==> src/rtl/m_unit_ctrl_if.sv <==
// m_unit_ctrl_if: request/result handshake bundle for the multiply/divide unit
interface m_unit_ctrl_if #(
    parameter int XLEN = 32
);
    logic            valid_i;
    logic            ready_o;
    logic [XLEN-1:0] a_i;
    logic [XLEN-1:0] b_i;
    logic [2:0]      op_i;
    logic            valid_o;
    logic            ready_i;
    logic [XLEN-1:0] result_o;
    logic            busy_o;
    modport master (output valid_i, a_i, b_i, op_i, ready_i, input ready_o, valid_o, result_o, busy_o);
    modport slave (input valid_i, a_i, b_i, op_i, ready_i, output ready_o, valid_o, result_o, busy_o);
endinterface

==> src/rtl/m_unit_ctrl.sv <==
// m_unit_ctrl: RV32M multiply/divide sequencer; defining M_FLUSH_EN adds the flush_i port
module m_unit_ctrl #(
    parameter int XLEN = 32
) (
    input  logic clk_i,
    input  logic rst_ni,
`ifdef M_FLUSH_EN
    input  logic flush_i,
`endif
    m_unit_ctrl_if.slave bus
);
    typedef enum logic [1:0] {IDLE, MUL, DIV, DONE} state_e;
    state_e            state, state_nx;
    logic [5:0]        cnt, cnt_nx;
    logic [2:0]        op_q, op_nx;
    logic [XLEN-1:0]   a_q, a_nx, b_q, b_nx, r_q, r_nx, res, res_nx;
    logic              q_neg, q_neg_nx, r_neg, r_neg_nx;
    logic              a_sgn, b_sgn, div0, ovf, ge;
    logic [XLEN-1:0]   a_mag, b_mag, r_step, q_step, min_int;
    logic [XLEN:0]     rs;
    logic [2*XLEN-1:0] prod;
    assign min_int = {1'b1, {(XLEN-1){1'b0}}};
    assign a_sgn   = !bus.op_i[0] && bus.a_i[XLEN-1];
    assign b_sgn   = !bus.op_i[0] && bus.b_i[XLEN-1];
    assign a_mag   = a_sgn ? -bus.a_i : bus.a_i;
    assign b_mag   = b_sgn ? -bus.b_i : bus.b_i;
    assign div0    = bus.b_i == '0;
    assign ovf     = !bus.op_i[0] && bus.a_i == min_int && bus.b_i == '1;
    // the low 2*XLEN bits of the product of extended operands are exact for every sign mix
    assign prod    = {{XLEN{(op_q == 3'b001 || op_q == 3'b010) && a_q[XLEN-1]}}, a_q}
                   * {{XLEN{op_q == 3'b001 && b_q[XLEN-1]}}, b_q};
    // restoring step: a_q shifts the dividend out and the quotient in, r_q is the partial remainder
    assign rs      = {r_q, a_q[XLEN-1]};
    assign ge      = rs >= {1'b0, b_q};
    assign r_step  = ge ? rs[XLEN-1:0] - b_q : rs[XLEN-1:0];
    assign q_step  = {a_q[XLEN-2:0], ge};
    assign bus.ready_o  = state == IDLE;
    assign bus.valid_o  = state == DONE;
    assign bus.busy_o   = state != IDLE;
    assign bus.result_o = res;
    // next state and datapath: capture at acceptance, iterate in DIV, sign-correct on DONE entry
    always_comb begin
        state_nx = state;
        cnt_nx   = cnt;
        op_nx    = op_q;
        a_nx     = a_q;
        b_nx     = b_q;
        r_nx     = r_q;
        res_nx   = res;
        q_neg_nx = q_neg;
        r_neg_nx = r_neg;
        case (state)
            IDLE: if (bus.valid_i) begin
                op_nx  = bus.op_i;
                cnt_nx = '0;
                if (!bus.op_i[2]) begin
                    state_nx = MUL;
                    a_nx     = bus.a_i;
                    b_nx     = bus.b_i;
                end else if (div0) begin
                    state_nx = DONE;
                    res_nx   = bus.op_i[1] ? bus.a_i : '1;
                end else if (ovf) begin
                    state_nx = DONE;
                    res_nx   = bus.op_i[1] ? '0 : min_int;
                end else begin
                    state_nx = DIV;
                    a_nx     = a_mag;
                    b_nx     = b_mag;
                    r_nx     = '0;
                    q_neg_nx = a_sgn ^ b_sgn;
                    r_neg_nx = a_sgn;
                end
            end
            MUL: begin
                state_nx = DONE;
                res_nx   = op_q[1:0] == 2'b00 ? prod[XLEN-1:0] : prod[2*XLEN-1:XLEN];
            end
            DIV: begin
                a_nx   = q_step;
                r_nx   = r_step;
                cnt_nx = cnt + 6'd1;
                if (cnt_nx == 6'(XLEN)) begin
                    state_nx = DONE;
                    res_nx   = op_q[1] ? (r_neg ? -r_step : r_step) : (q_neg ? -q_step : q_step);
                end
            end
            DONE: if (bus.ready_i) state_nx = IDLE;
            default: state_nx = IDLE;
        endcase
`ifdef M_FLUSH_EN
        if (flush_i) begin
            state_nx = IDLE;
            cnt_nx   = '0;
            res_nx   = res;
        end
`endif
    end
    // state and datapath registers with asynchronous active-low reset
    always_ff @(posedge clk_i or negedge rst_ni) begin
        if (!rst_ni) begin
            state <= IDLE;
            cnt   <= '0;
            op_q  <= '0;
            a_q   <= '0;
            b_q   <= '0;
            r_q   <= '0;
            res   <= '0;
            q_neg <= 1'b0;
            r_neg <= 1'b0;
        end else begin
            state <= state_nx;
            cnt   <= cnt_nx;
            op_q  <= op_nx;
            a_q   <= a_nx;
            b_q   <= b_nx;
            r_q   <= r_nx;
            res   <= res_nx;
            q_neg <= q_neg_nx;
            r_neg <= r_neg_nx;
        end
    end
endmodule

==> src/flat_wrapper.sv <==
// flat-port wrapper written by rule: the top's interface ports become plain ports
module m_unit_ctrl_flat 
#(
    parameter int XLEN = 32
)
  (clk_i, rst_ni, bus_valid_i, bus_a_i, bus_b_i, bus_op_i, bus_ready_i, bus_ready_o, bus_valid_o, bus_result_o, bus_busy_o);
  m_unit_ctrl_if #(.XLEN(XLEN)) bus_i ();
  input  logic clk_i;
  input  logic rst_ni;
  input wire logic [$bits(bus_i.valid_i)-1:0] bus_valid_i;
  input wire logic [$bits(bus_i.a_i)-1:0] bus_a_i;
  input wire logic [$bits(bus_i.b_i)-1:0] bus_b_i;
  input wire logic [$bits(bus_i.op_i)-1:0] bus_op_i;
  input wire logic [$bits(bus_i.ready_i)-1:0] bus_ready_i;
  output wire logic [$bits(bus_i.ready_o)-1:0] bus_ready_o;
  output wire logic [$bits(bus_i.valid_o)-1:0] bus_valid_o;
  output wire logic [$bits(bus_i.result_o)-1:0] bus_result_o;
  output wire logic [$bits(bus_i.busy_o)-1:0] bus_busy_o;
  assign bus_i.valid_i = bus_valid_i;
  assign bus_i.a_i = bus_a_i;
  assign bus_i.b_i = bus_b_i;
  assign bus_i.op_i = bus_op_i;
  assign bus_i.ready_i = bus_ready_i;
  assign bus_ready_o = bus_i.ready_o;
  assign bus_valid_o = bus_i.valid_o;
  assign bus_result_o = bus_i.result_o;
  assign bus_busy_o = bus_i.busy_o;
  m_unit_ctrl #(.XLEN(XLEN)) u_core (.clk_i(clk_i), .rst_ni(rst_ni), .bus(bus_i));
endmodule
==> config.mk <==
export PLATFORM = ihp-sg13g2
export DESIGN_NAME = m_unit_ctrl_flat
export DESIGN_NICKNAME = d
export VERILOG_FILES = /design/src/rtl/m_unit_ctrl_if.sv /design/src/rtl/m_unit_ctrl.sv /design/src/flat_wrapper.sv
export SDC_FILE = /design/constraint.sdc
export NUM_CORES = 2
export LEC_CHECK = 0
export BUFFER_PORTS_ARGS = -buffer_cell sg13g2_buf_2
export CORE_UTILIZATION = 50
export DETAILED_ROUTE_END_ITERATION = 8
export PLACE_DENSITY = 0.66
export SYNTH_ARGS = -nofsm -noshare
export SYNTH_HDL_FRONTEND = slang
export SYNTH_SLANG_ARGS = --single-unit
==> constraint.sdc <==
create_clock -name clk_i -period 11.5 [get_ports clk_i]
set_input_delay 2.3 -clock clk_i [delete_from_list [all_inputs] [get_ports clk_i]]
set_output_delay 2.3 -clock clk_i [all_outputs]
set_load 0.1 [all_outputs]
==> metrics.cfg <==
[min_path]
hold_path_class = reg -> reg
min_path_cells = 2
hp-start = u_core.b_q[28]
whs_endpoint = u_core.b_q[28]

[clock_network]
root_buffer = buf_16
cts_tree = built
clkSlewWorstSetupHoldPaths_ps = 20
cts_sinks = 141
cts_setup_buffers = 0
ctsResizeCount = 0
htree_levels = 5
clk-insertion-delay-late_ps = 290
holdBufCountCts = 0
clock_path_buffers = 3
cts_buffers = 49

[route]
firstDrtPassIters = 5
wl_metal2_um = 142100
dr_wl_metal3_um = 150800
totalWireLength_um = 320500
metal4_length_um = 25550
post-route-drc-count = 0
drtIter0Drc = 5453
dr_total_vias = 73753
via_per_inst = 6.702
routedWlPerCell_um = 29.13
drtAntennaViolNets = 0

[yosys]
syn_area_mm2 = 0.1245
synth_nets = 11531
ys_seq_area_share_pct = 5.548
yosysTopAreaCellShare_pct = 21.79
yosys.area.top_type = xnor2_1
synth_cells = 11460
synth.most_common_cell = nand2_1
ys_types = 38
yosys-top-cells-area = xnor2_1 (22%), nand2_1 (11%), o21ai_1 (8.5%), xor2_1 (6.9%), dfrbpq_1 (5.5%)
avgSynthCellArea_um2 = 10.86
synth_common_cells = nand2_1 (1897), xnor2_1 (1869), o21ai_1 (1169), nor2_1 (801), buf_1 (778)
yosysWarningCount = 1
ys.flop_type = dfrbpq_1
yosys_register_bits = 141

[global_route]
grt_pass1_wl_um = 475100
grt_pass1_vias = 67985
metal3_usage_pct = 23.84
grt_max_degree = 17
grt-busiest-layer = Metal2
grt-ovfl-total = 0
grt_util_metal4_pct = 1.002
grt_util_metal2_pct = 30.85
grt_usage_pct = 13.84
antenna_found_initial = 2

[cells_and_area]
n_fill_cell = 15725
areaGrowthSynthToFinish_pct = -5.739
multi_input_comb_area_mm2 = 0.09993
seq_area_mm2 = 0.006907
finalNetCount = 11064
drive_gt1_share_pct = 2.036

[placement]
gp_congestion = 0.5934
portBuffers = 105
place_hpwl_um = 275100

[sta]
slew_viol_final = 0
fin_skew_ps = 5.148
setup_viol = 0
max-slew-margin-rel_pct = 68.79
fin_tns_setup_ps = 0
rsz0062_at_grt = false
worst_pin_slew_ps = 782.6
period_share_pct = 64.93
hold_viol = 0
fin_crit_ps = 7467
fmax_mhz = 133.9
drv_fanout = 2

[worst_setup_path]
critical_path.reg2reg.endpoint = u_core.bus.result_o[27]
r2r-start = u_core.b_q[10]
cp-start-kind = flip-flop
endpoint_kind = flip-flop
cpMostUsedCell = xnor2_1
cp_slowest_cell = a221oi_1
critPathKind = reg -> reg
slowest_delay_ps = 450
arrival_ps = 7620
worst-r2r-cell-count = 37
crit_required_ps = 11660
crit_fanout = 8
rrSetupSlack_ps = 4030

[outcome]
outcome = finished with violations
violations = max-fanout violations

[die]
io_pins = 106
core_mm2 = 0.2470
rows = 131
nWellTaps = 0
start_util_pct = 50.42
dieArea_mm2 = 0.2852
die_h_um = 534.0
die_x_um = 534.0

[flow_run]
cap_violations = 0

## worst max path at each step
| stage | start | endpoint | slack [ps] |
|---|---|---|---|
| final | u_core.b_q[10] | u_core.bus.result_o[27] | 4030 |
| after global routing | u_core.b_q[10] | u_core.bus.result_o[27] | 3470 |
| after CTS | u_core.b_q[10] | u_core.bus.result_o[27] | 4190 |
| after detailed placement | u_core.b_q[0] | u_core.bus.result_o[27] | 4240 |
| after global placement | u_core.b_q[10] | u_core.bus.result_o[27] | 4390 |
| after floorplan | bus_b_i[1] | u_core.bus.result_o[29] | 5580 |
## cell type report
| cell class | count | area share (%) |
|---|---|---|
| Antenna cell | 1 | 0.004638 |
| Clock buffer | 49 | 1.894 |
| Clock inverter | 13 | 0.06029 |
| Inverter | 303 | 1.416 |
| Multi-Input combinational cell | 9619 | 85.14 |
| Sequential cell | 141 | 5.885 |
| Timing Repair Buffer | 879 | 5.598 |
## cell families after synthesis
family	share of synthesized area (%)
AO/OA/AOI/OAI	19.91
buffers and inverters	14.20
AND/OR/NAND/NOR	30.58
flip-flops	5.548
XOR/XNOR	28.65
multiplexers	1.122
## stage by stage
step	hold slack, ps	cell area, um2	worst slack, ps	instances	util [%]
2_1_floorplan	262.5	124500	5578	11460	-
3_3_place_gp	269.4	115100	4394	10942	46.59
3_5_place_dp	276.9	115100	4244	10942	46.59
4_1_cts	283.7	117400	4195	11004	47.52
5_1_grt	305.0	117400	3466	11004	47.52
6_report	288.8	117400	4033	11005	47.52
## registers in the layout, summed over array words and instances, names as in the netlist
register             flops
u_core.op_q              3
u_core.state             2
u_core.b_q              32
u_core.r_neg             1
u_core.cnt               6
u_core.q_neg             1
u_core.a_q              32
u_core.bus.result_o     32
u_core.r_q              32
## cell usage in the layout, fill, tap and decap left out, types with 141 or more instances in the layout
cell      synthesis  routed
nor3_1          192     192
or2_1           277     277
inv_1           296     309
nand3_1         186     186
o21ai_1        1169    1169
nor2_1          801     801
a22oi_1         259     259
nand2_1        1897    1897
a21o_1          237     237
xnor2_1        1869    1869
nand4_1         251     251
a21oi_1         718     718
xor2_1          588     588
buf_1           778     774
nor2b_1         150     150
and2_1          324     324
dfrbpq_1        141     141
nand2b_1        215     215
## layer usage
layer   vias to the layer above  share of wire (%)
Metal5                        -               0.66
Metal4                       97                8.0
Metal3                     3456                 47
Metal2                    33821                 44
Metal1                    36379                  -
## critical path, delay by kind of cell (launching register included)
family	cells	cell delay [ps]
buf+inv	5	1140
simple gates	9	1350
xor+xnor	13	2520
flops	1	410
compound gates	10	1910
Power is not shown: default switching activity piles up to over one toggle a cycle in this logic, so the estimate is an artifact.
